<file path="src/rtl/program_loader.sv">
// program_loader: buffers external program bytes onto the memory-data bus during sequencer RAM-load passes.
// Optional running checksum enabled by defining LOADER_CHECKSUM_EN.
module program_loader (
  input  logic       clk,
  input  logic       rst,
  input  logic       start,
  input  logic [7:0] ui_in,
  input  logic       byte_valid,
  output logic       byte_ack,
  input  logic       ready,
  input  logic       read_ui_in,
  input  logic       done_load,
  output logic       programming,
  output logic [7:0] bus_out,
  output logic       bus_en,
  output logic [3:0] load_count,
  output logic       load_done,
  output logic       underrun,
  output logic [7:0] checksum
);
  typedef enum logic [1:0] {IDLE, LOAD, DRAIN, DONE} state_t;
  state_t state;
  logic full;
  logic [7:0] data_q;
  logic begin_s, capture, commit;
  assign begin_s = start && (state == IDLE || state == DONE);
  assign capture = state == LOAD && !full && byte_valid;
  assign commit = programming && done_load;
  assign byte_ack = capture;
  assign bus_out = full ? data_q : 8'h00;
  assign bus_en = read_ui_in && programming;
  always_ff @(posedge clk or posedge rst) begin
    if (rst) begin
      state <= IDLE;
      programming <= 1'b0;
      full <= 1'b0;
      data_q <= 8'h00;
      load_count <= 4'd0;
      load_done <= 1'b0;
      underrun <= 1'b0;
    end else if (begin_s) begin
      state <= LOAD;
      programming <= 1'b1;
      full <= 1'b0;
      data_q <= 8'h00;
      load_count <= 4'd0;
      load_done <= 1'b0;
      underrun <= 1'b0;
    end else if (programming) begin
      // a fresh capture wins over the commit freeing an (empty) buffer
      if (capture) begin
        data_q <= ui_in;
        full <= 1'b1;
      end else if (done_load) begin
        full <= 1'b0;
      end
      if (read_ui_in && !full)
        underrun <= 1'b1;
      if (done_load)
        load_count <= load_count + 4'd1;
      if (state == LOAD && done_load && load_count == 4'd15)
        state <= DRAIN;
      if (state == DRAIN && ready) begin
        state <= DONE;
        programming <= 1'b0;
        load_done <= 1'b1;
      end
    end
  end
`ifdef LOADER_CHECKSUM_EN
  logic [7:0] sum_q;
  assign checksum = sum_q;
  always_ff @(posedge clk or posedge rst) begin
    if (rst)
      sum_q <= 8'h00;
    else if (begin_s)
      sum_q <= 8'h00;
    else if (commit)
      sum_q <= sum_q + bus_out;
  end
`else
  logic unused_commit;
  assign unused_commit = commit;
  assign checksum = 8'h00;
`endif
endmodule
</file>
<file path="config.mk">
export PLATFORM = ihp-sg13g2
export DESIGN_NAME = program_loader
export DESIGN_NICKNAME = d
export VERILOG_FILES = /design/src/rtl/program_loader.sv
export SDC_FILE = /design/constraint.sdc
export NUM_CORES = 1
export LEC_CHECK = 0
export ABC_AREA = 0
export BUFFER_PORTS_ARGS = -buffer_cell sg13g2_buf_2
export CORE_MARGIN = 20
export CORE_UTILIZATION = 45
export CTS_CLUSTER_SIZE = 4
export DETAILED_ROUTE_END_ITERATION = 8
export GPL_ROUTABILITY_DRIVEN = 0
export PLACE_DENSITY = 0.8
export SLEW_MARGIN = 20
export SYNTH_ARGS = -nofsm -noshare
export SYNTH_HDL_FRONTEND = slang
export SYNTH_SLANG_ARGS = --single-unit
export TNS_END_PERCENT = 20
</file>
<file path="constraint.sdc">
create_clock -name clk -period 1 [get_ports clk]
set_clock_uncertainty 0.05 [all_clocks]
set_input_delay 0.2 -clock clk [delete_from_list [all_inputs] [get_ports clk]]
set_output_delay 0.2 -clock clk [all_outputs]
set_load 0.1 [all_outputs]
</file>
==> summary by stage, run 1 <==
Status
The flow ran to the end, but the final reports show violations. The final reports fail on negative setup slack.

CTS
In this run the number of H-tree levels came out at 2. The root cell of the clock tree is sg13g2_buf_2. Buffers inserted during clock tree synthesis total 5. The clock reaches the later pin of the worst-skew pair after 0.20 ns. TritonCTS built the clock tree.

After clock tree synthesis, the clock-pin slew on the worst setup and hold paths is 0.06 ns. The largest buffer count on any clock path is 2. Clock tree synthesis found a total of 18 sinks.

Power and ir drop
The worst IR drop on VDD is 13.6 mV. The leakage power summed over all cells is 104 nW. The power density over the cells is approximately 1700 nW/um^2. The clock network accounts for 7.0% of the total power. Cell internal power was estimated by the tool at 2.23 mW.

The switching part of the total power is a little under half. Sequential cells account for a little under two fifths of the total power. Combinational cells account for 55.2% of the total power. The analysis attributes to net switching a power of 1.85 mW.

Floorplanning
The area of the die is about 11000 sq um. The die is 104 um tall. 40 I/O pins were placed. The die is 104 um wide.

The row count is 16. In this run the standard cell core region covers about 3800 sq um. For this configuration, the core starts out at a cell density of 47.8%. The number of well taps is 0.

GRT
Entering global routing, the biggest net connects 9 pins. For this run the aggregate overflow at the end of global routing stands at 0. For this run, global-route usage on Metal2 was measured as around 15%. After global routing, the most crowded layer is Metal2. Global routing consumed, on the Metal3 layer, about a tenth of the routing resources. The initial antenna violation count is 0. The Metal4 layer usage reported by global route is 0%. The via count of the first global-routing pass is 1055. The global-route wire length before repair is 7130 um. The total global-route track usage is under 10%.

Detailed routing
For this block, the via count after detailed routing is 969. The routed wire length is 4620 um. Dividing the detail-routed wire length by the instance count gives 27.2 um.

The antenna violation net count after detailed routing is 0. The final routed DRC violation total is 0. The via count normalized by instance count is 5.70.

The number of violations reported at the end of detailed-routing iteration 0 is just over 80. Before antenna repair, the detailed router went through 4 iterations.

Logic synthesis
The cell taking the most area after synthesis is sg13g2_dfrbpq_1. The synthesized netlist devotes 8.42% of its cell area to compound gates. The cell count after synthesis is around 120. Of the total synthesized cell area, the portion taken by AND, OR, NAND and NOR gates is ~31%. The XOR/XNOR share of the synthesized area is 2.38%.

Ranked by total cell area, the synthesized netlist is headed by sg13g2_dfrbpq_1 (48%), sg13g2_nor4_1 (9.5%), sg13g2_a21oi_1 (5.5%). After synthesis, the share of cell area in mux cells is 0%. The fraction of post-synthesis cell area in the top cell type by area is 48.2%. In this run, distinct cell masters in the synthesized netlist total 24. The mean instance size in the synthesized netlist is 15.6 sq um. The yosys synthesis warning count is 1. Sequential cells were found to cover around half of the synthesized design area. The dominant combinational cell family by area after synthesis is simple AND/OR/NAND/NOR gates. The cell area after synthesis is 1830 sq um. Synthesis inferred 18 register bits.

Worst setup path
Walking the worst path, the cells encountered are nand2b_2 > nor2_2 > buf_16. The critical path endpoint category is an output pin. The data required time of the worst path is 0.75 ns. The worst-path maximum fanout is 6. The critical path class is reg2out. Data arrives at the worst endpoint at 0.78 ns.

The worst register-to-register path has a depth of 5. The largest single stage delay on the critical path is 0.22 ns. The slowest stage of the critical path belongs to the cell sg13g2_dfrbpq_2. The critical path startpoint category is a flop.

The number of gates on the worst path with buffers counted is 3. The category of cells accounting for the largest share of critical-path delay is simple AND/OR/NAND/NOR gates. The number of buffers and inverters on the critical path is 1.

Cells and area
After the last flow step, the layout net total stands at 184. The number of inserted filler cells in the final layout is 196. After the flow finishes, the layout carries non-filler instances totaling 170. The area used by multi-input combinational logic is 809 sq um.

The share of layout cells above drive strength 1 is between 30% and 40%. Leaving out fill and tap cells, the most frequent cells in the layout are sg13g2_buf_2 (32), sg13g2_nor4_1 (13), sg13g2_buf_1 (13). Compared with the post-synthesis result, the final layout area differs by 34.7%. 0 antenna diodes ended up in the layout.

The most common cell after layout, fill and taps aside is sg13g2_buf_2. The sequential cell area in the final layout is ~890 sq um.

Place
After legalization and detailed placement, the total HPWL measured 3590 um. The count of input and output buffers is 31. Counting tap cells, the placed design contains a total of 157 instances.

Timing
The measured slew at the worst slew-check pin is around 0.22 ns. The relative slew slack is between 90% and 100%. The shortest clock period the worst path allows after layout is a little over 1 ns. The max-slew violation count is 0. Across all hold checks on the routed design, the worst slack comes to 0.164 ns. The hold violation count in the final report is 0. Setup repair after global routing could not meet its margin everywhere. The number of max-fanout violations in the final report came to 0. The worst-case setup margin in the final layout is -0.0258 ns.

The top achievable clock speed is 975 MHz. Setup violations remaining at the end of the flow were counted as 2. The worst path uses 103% of the clock period.

Worst hold path
The worst hold path belongs to the class in2reg. The hold path depth is 3.

Flow run
The max capacitance violation total is 0.
[area by class of cell]
cell class              count  share of cell area [%]
inverters                   5                    1.10
multi-input cells          79                    32.8
tie cells                   8                    2.35
flip-flops and latches     18                    36.2
repair buffers             52                    24.9
clock inverters             2                   0.442
clock buffers               6                    2.13
[synthesized netlist by cell type]
cell type / n
sg13g2_nor3_2: 1
sg13g2_dfrbpq_1: 18
sg13g2_nand2_1: 4
sg13g2_or3_1: 1
sg13g2_nor2b_2: 2
sg13g2_nor4_1: 16
sg13g2_nand2b_1: 4
sg13g2_a21oi_1: 11
sg13g2_buf_1: 11
sg13g2_tielo: 1
sg13g2_nand4_1: 1
sg13g2_o21ai_1: 2
sg13g2_nor2_1: 13
sg13g2_and3_1: 1
sg13g2_xor2_1: 2
sg13g2_and2_1: 9
sg13g2_buf_8: 3
sg13g2_a22oi_1: 1
sg13g2_nor3_1: 2
sg13g2_nand3_1: 3
sg13g2_a21o_1: 2
sg13g2_inv_1: 5
sg13g2_nor2b_1: 3
sg13g2_xnor2_1: 1
[stage by stage]
step           total power, mW  instance area (sq um)  util [%]  setup TNS, ns  setup slack, ns
5_1_grt                   4.26                   2470      64.3         -0.392          -0.0830
6_report                  4.08                   2470      64.3        -0.0326          -0.0258
4_1_cts                   4.00                   2360      61.6        -0.0485          -0.0251
3_5_place_dp              3.53                   2190      57.1       -0.00124         -0.00124
2_1_floorplan             3.07                   1890         -         -0.159          -0.0552
3_3_place_gp              3.45                   2190      57.1              0           0.0673
[cells by family after synthesis]
group	Yosys count
other	1
AND/OR/NAND/NOR	60
XOR/XNOR	3
buffers and inverters	19
AO/OA/AOI/OAI	16
flip-flops	18
[final timing paths]
check	from	to	slack, ns
max reg2reg	state[1]	data_q[4]	0.03
max	full	byte_ack	-0.03
min	start	programming	0.16
max in group asynchronous	rst	data_q[7]	0.48
min reg2reg	underrun	underrun	0.25
min in group asynchronous	rst	load_count[1]	0.20
[tightest hold or removal path, delay by kind of cell]
family / cells / cell delay, ns
buffers and inverters: 1 / 0.07
and+or+nand+nor: 1 / 0.05
AOI/OAI and AO/OA: 1 / 0.05
[power groups by stage]
stage	registers (mW)	logic, mW	clock network, mW
final	1.55	2.25	0.286
after global routing	1.58	2.35	0.328
after CTS	1.55	2.16	0.294
after detailed placement	1.56	1.96	0
after global placement	1.54	1.92	0
after floorplan	1.86	1.21	0
[sequential cells by signal, summed over array words and instances (netlist names)]
register,cells
programming,1
data_q,8
state,2
load_count,4
underrun,1
load_done,1
full,1
[routing by layer]
layer	part of all wire [%]	routed length, um
Metal2	55	2530
Metal3	44	2020
Metal4	1.4	63
Metal5	0	0
[what timing repair did]
action                     4_1_cts  5_1_grt
setup buffers                    2        3
pin swaps                        1        1
resized for setup               17       11
setup endpoints to repair       13       18
gates cloned                     0        0
hold buffers                     0        0
(Power assumes the default switching activity.)
==> inputs of run 2 (changes only) <==
- CELL_PAD_IN_SITES_DETAIL_PLACEMENT: not set -> 0
- CELL_PAD_IN_SITES_GLOBAL_PLACEMENT: not set -> 1
- CORE_UTILIZATION: 45 -> 38
- PLACE_DENSITY: 0.8 -> 0.87
==> run 2 against run 1 <==
Compared with the run above: the run still ends with negative setup slack unresolved; hold slack improved by 0.0066 ns; cell count fell by 1.2%; core utilization decreased by 8.9 points; maximum frequency down 0.37%; register-to-register slack hardly changed.
==> summary by stage, run 2 (synthesis results as in run 1) <==
CTS
At the later pin of the worst-skew pair, clock insertion delay measures around 0.19 ns. The clock tree from TritonCTS is built. The longest clock path from root to sink contains 2 buffers. The tree is rooted in a sg13g2_buf_2. The number of H-tree levels is 2. The TritonCTS sink count is 18. The clock transition at the registers of the reported paths is 0.06 ns. The number of buffers added by the clock tree synthesis step is 5.

Timing
The relative slew slack is approximately nine tenths. The max-slew violation count is 0. Of the available clock period, the critical path in the final layout requires 103%. The measured slew at the worst slew-check pin is between 0.2 and 0.25 ns. The hold violation count in the final report is 0. Setup repair after global routing could not meet its margin everywhere. The final number of setup-violating endpoints is 2.

The shortest clock period the worst path allows after layout is 1.03 ns. The top achievable clock speed is between 900 and 1000 MHz. The worst-case setup margin in the final layout is -0.0296 ns. The number of max-fanout violations in the final report was 0.

Detailed routing
In this run the remaining antenna-violating nets after routing total 0. In the routed design, unresolved DRC markers number 0. The number of violations reported at the end of detailed-routing iteration 0 is 66. The via count normalized by instance count is 5.75. The Metal3 routed wirelength is about 1800 um. In this run the top signal layer used is Metal4.

Dividing the detail-routed wire length by the instance count gives 25.2 um. The routed layout has ~970 vias. The Metal4 layer wire length in the routed design is 94 um.

The first TritonRoute pass finished after 4 iterations. In the final routing, the length of wire on Metal2 measures 2320 um. After detailed routing, the total wire length is 4240 um.

Cells and area
The antenna diode instance count is 0. The number of nets in the layout is roughly 180. data_q holds more flip-flops than any other register.

The largest registers in the layout are data_q: 8 flops, load_count: 4 flops, state: 2 flops. The final standard cell utilization of the core is 55.5%. The layout overhead on the synthesized area is 34.6%.

The share of layout cells above drive strength 1 is between 30% and 40%. The most common cell after layout, fill and taps aside is sg13g2_buf_2. After filler insertion, the fill cell instance count of the layout stands at 248. The register with the most flip-flops in the layout has 8 of them. In the layout the commonest cells are sg13g2_buf_2 (31), sg13g2_nor4_1 (14), sg13g2_buf_1 (13).

Worst setup path
The worst-path maximum fanout is 7. The data required time of the worst path is 0.75 ns. The critical path's largest stage delay is 0.24 ns. The critical path startpoint category is a flop.

The signal on the critical path passes through nand2b_2 > nor2_2 > buf_16. The critical path endpoint category is an output pin. The worst reg2reg path depth is 5.

The critical path class is reg2out. The arrival time of data at the critical path endpoint is between 0.7 and 0.8 ns. The critical-path cell with the highest stage delay is sg13g2_dfrbpq_2.

Floorplanning
The row count is 17. The core region is 4440 sq um. The die is 109 um wide. The area of the die is 12000 sq um. The number of top-level pins is 40.

The initial standard-cell utilization of the core is 41.2%. The number of well taps is 0. The die is 109 um tall.

GRT
The first global-routing pass estimated 6520 um of wire. The pin count of the biggest net entering global routing is 9. The initial antenna violation count came to 0. Global routing consumed, over all layers together, 5.05% of the routing resources.

The via count of the first global-routing pass is 973. The aggregate global routing overflow is 0.

Status
The flow ran to the end, but the final reports show violations. The final reports fail on negative setup slack.

Worst hold path
The class of the most critical hold timing path is in2reg. The hold path depth is 3.

Place
Detailed placement finished with a half-perimeter wire length of 3340 um. Port buffering added 31 buffers.

Power and ir drop
In this run the static leakage power is 141 nW. The worst IR drop on VDD is 11.2 mV. The total power after layout is between 4 and 5 mW.

The power density over the cells is 1650 nW/um^2.

Flow run
The max capacitance violation total is 0.
==> run 2: changes by cell type in the layout (fill, tap and decap cells not counted), sizes merged <==
cell / delta
buf: -2
==> run 2: routing by layer <==
metal	track usage, %	vias up
Metal3	8.16	19
Metal4	0.318	0
Metal1	-	501
Metal2	12.3	446
Metal5	0	-
==> run 2: metrics by stage <==
step           setup TNS, ns  hold slack [ns]  setup slack, ns  std cells  instance area [sq um]
2_1_floorplan         -0.159            0.233          -0.0552        124                   1890
3_3_place_gp               0            0.227           0.0699        157                   2220
3_5_place_dp               0            0.230           0.0248        157                   2220
4_1_cts               -0.210            0.157          -0.0436        166                   2370
5_1_grt               -0.328            0.166          -0.0732        168                   2460
6_report             -0.0327            0.171          -0.0296        168                   2460
==> run 2: path summary, 6_finish.rpt <==
| kind | startpoint | to | slack, ns |
|---|---|---|---|
| max | full | byte_ack | -0.03 |
| min | start | programming | 0.17 |
| max reg2reg | state[1] | data_q[4] | 0.02 |
| min reg2reg | underrun | underrun | 0.25 |
| max in group asynchronous | rst | data_q[7] | 0.42 |
| min in group asynchronous | rst | load_count[2] | 0.28 |
==> run 2: report_power, final <==
group | switching [mW] | internal, mW
Combinational | 1.49 | 0.743
Sequential | 0.169 | 1.38
Clock | 0.167 | 0.117
==> run 2: area by class of cell <==
type | instances | area [sq um] | share of cell area (%)
clock buffers | 6 | 52.6 | 2.14
clock inverters | 2 | 10.9 | 0.442
inverters | 5 | 27.2 | 1.10
multi-input cells | 79 | 809 | 32.8
flip-flops and latches | 18 | 893 | 36.2
tie cells | 8 | 58.1 | 2.36
repair buffers | 50 | 613 | 24.9
==> run 2: repair_timing <==
action | in CTS | in global routing
hold buffers | 0 | 0
setup buffers | 1 | 2
resized for setup | 12 | 13
endpoints found under the setup margin | 9 | 18
gates cloned | 0 | 0
pin swaps | 1 | 1
==> run 2: critical path: cells and delay by family (launching register included) <==
| kind | cells | cell delay [ns] |
|---|---|---|
| buffers and inverters | 1 | 0.11 |
| flip-flops | 1 | 0.24 |
| AND/OR/NAND/NOR | 2 | 0.24 |
==> inputs of run 3 (changes only) <==
- clock period: 1 -> 1.1 ns (I/O delays scaled with it)
==> run 3 against run 2 <==
Compared with the run above: the run now ends clean; sequential cell count stayed put; sequential share of layout area is 0.43 points higher; via count is 2.3% higher; register-to-register slack better by 0.07 ns; clock power is 5% lower; critical path depth stayed put; worst setup slack better by 0.084 ns; largest cell class unchanged; highest routed layer is now Metal5.
==> summary by stage, run 3 (synthesis results as in run 1) <==
Power and ir drop
The combinational cell fraction of total power is 54.9%. Power comes to between 3 and 4 mW. For this design the static power due to leakage is 143 nW.

Registers are responsible for about 38% of the overall power. For this design the total switching power over the nets is 1.67 mW. VDD sags by at most 14.6 mV.

The internal power of the cells totals 1.99 mW. The portion of total power attributed to the clock network is 7.3%. The switching part of the total power is roughly 46%. Power spread over the standard cell area amounts to about 1500 nW/um^2.

Worst setup path
The critical path class is reg2out. The worst setup path is launched from a flop. The worst-path maximum fanout is 6.

Data on the critical path is required at its endpoint by ~0.83 ns. The arrival time of data at the critical path endpoint is 0.78 ns. The critical path endpoint category is an output pin. The slack of the worst reg-to-reg path is approximately 0.090 ns.

Timing
Setup repair after global routing could not meet its margin everywhere. Setup violations remaining at the end of the flow were counted as 0. Derived from the worst setup path, the maximum achievable clock frequency is roughly 960 MHz. On the final layout, the worst hold slack is 0.172 ns.

The shortest clock period the worst path allows after layout is 1.05 ns. The worst pin sits at a relative slew slack of 89.7%. The sum of negative setup slack is 0 ns. The hold violation count in the final report was 0. The number of max-fanout violations in the final report was 0. The share of the clock period used by the worst path is 95.0%.

At the pin with the least slew margin, the transition time is around 0.26 ns. The max-slew violation count is 0.

CTS
The number of H-tree levels is 2. After clock tree synthesis, the clock-pin slew on the worst setup and hold paths is roughly 0.060 ns. The largest buffer count on any clock path is 2. The TritonCTS sink count is 18. In this run, CTS created clock tree buffers numbering 5.

TritonCTS built the clock tree. The tree is rooted in a sg13g2_buf_2. The clock reaches the later pin of the worst-skew pair after 0.20 ns.

Status
The run finished with clean final reports.

Place
The count of input and output buffers is 31. Including well taps, the total number of placed cells is 155. The post-detailed-placement half-perimeter wirelength is 3470 um.

Cells and area
The most common cell after layout, fill and taps aside is sg13g2_buf_2. Leaving out fill and tap cells, the most frequent cells in the layout are sg13g2_buf_2 (34), sg13g2_nor4_1 (16), sg13g2_dfrbpq_1 (15). Across the whole layout, storage elements account for 887 sq um. The area used by multi-input combinational logic is 780 sq um. The number of cells in the finished layout apart from fillers is 168.

The number of flip-flops in the largest register is 8. The antenna diode instance count is 0. The share of layout cells above drive strength 1 is 32.1%. The largest registers in the layout are data_q: 8 flops, load_count: 4 flops, state: 2 flops. The number of inserted filler cells in the final layout is 253.

Relative to the synthesized area, the layout overhead comes to 32.2%. Counting flops per register, the top entry is data_q. The number of nets in the layout is ~180.

GRT
Summed over all layers, the global routing overflow is 0. The Metal2 routing resource usage after global routing is 14.1%. The initial antenna violation count is 0. The pin count of the biggest net entering global routing is 9. The busiest layer in global routing is Metal2. The via count of the first global-routing pass was 1020. The Metal3 usage is 8.75%. The global-route wire length before repair is 7060 um. In the global route stage, overall resource usage came out at 5.53%.

For this run, global-route usage on Metal4 was measured as 0%.

Floorplanning
The die is 109 um tall. Tap insertion was completed with 0 tapcells. The row count is 17. For this configuration, the core starts out at a cell density of about two fifths. The area of the die is 12000 sq um.

The number of top-level pins is 40. In this run the horizontal extent of the chip is 109 um. The area of the core is ~4400 sq um.

Detailed routing
Dividing the detail-routed wire length by the instance count gives 26.8 um. The number of violations reported at the end of detailed-routing iteration 0 is 87. The number of detailed-routing iterations run before antenna repair is 4. The antenna violation net count after detailed routing is 0. The overall via count from detail_route is slightly below 1000. The final layout contains routed wiring with a total length of 4500 um.

In the routed design, unresolved DRC markers number 0. After detailed routing, the number of vias per cell comes to 5.88.

Flow run
The tool flagged a number of max-cap violations equal to 0.

Worst hold path
The tightest min-delay check is of the in2reg type.
==> run 3: path summary, 6_finish.rpt <==
check,from,to,cells past startpoint
setup / recovery,full,byte_ack,3
hold / removal,start,programming,3
setup reg to reg,programming,load_count[3],4
hold reg to reg,underrun,underrun,2
max in group asynchronous,rst,data_q[6],3
min in group asynchronous,rst,load_count[2],2
==> run 3: cell type report <==
cell class | count | share of cell area (%)
clock buffer | 6 | 2.17
clock inverter | 2 | 0.450
inverter | 5 | 1.12
multi-input combinational | 79 | 32.2
sequential | 18 | 36.7
tie | 8 | 2.40
timing repair buffer | 50 | 25.0
==> run 3: routing by layer <==
metal   vias up  wire length [um]
Metal1      503                 -
Metal2      455              2440
Metal3       28              1960
Metal4        2                82
Metal5        -                10
==> run 3: critical path: stages, from the launching register on <==
cell	delay, ns
sg13g2_dfrbpq_2	0.22
sg13g2_nand2b_1	0.11
sg13g2_nor2_2	0.12
sg13g2_buf_16	0.12
==> run 3: power groups by stage <==
stage	registers (mW)	clock network [mW]	logic, mW
2_1_floorplan	1.68	0	1.10
3_3_place_gp	1.39	0	1.76
3_5_place_dp	1.40	0	1.79
4_1_cts	1.39	0.272	1.92
5_1_grt	1.40	0.300	2.11
6_report	1.38	0.268	2.01
==> run 3: timing repair <==
item / 4_1_cts / 5_1_grt
pin swaps: 0 / 1
hold buffers: 0 / 0
gates cloned: 0 / 0
setup buffers: 3 / 2
setup endpoints to repair: 8 / 13
resized for setup: 11 / 7
==> run 3: metrics by stage <==
| stage | util, % | worst slack (ns) | area [sq um] |
|---|---|---|---|
| after detailed placement | 49.7 | 0.0831 | 2210 |
| after global routing | 54.5 | -0.0216 | 2420 |
| after floorplan | - | -0.0886 | 1890 |
| after global placement | 49.7 | 0.129 | 2210 |
| final | 54.5 | 0.0547 | 2420 |
| after CTS | 53.1 | 0.00488 | 2360 |
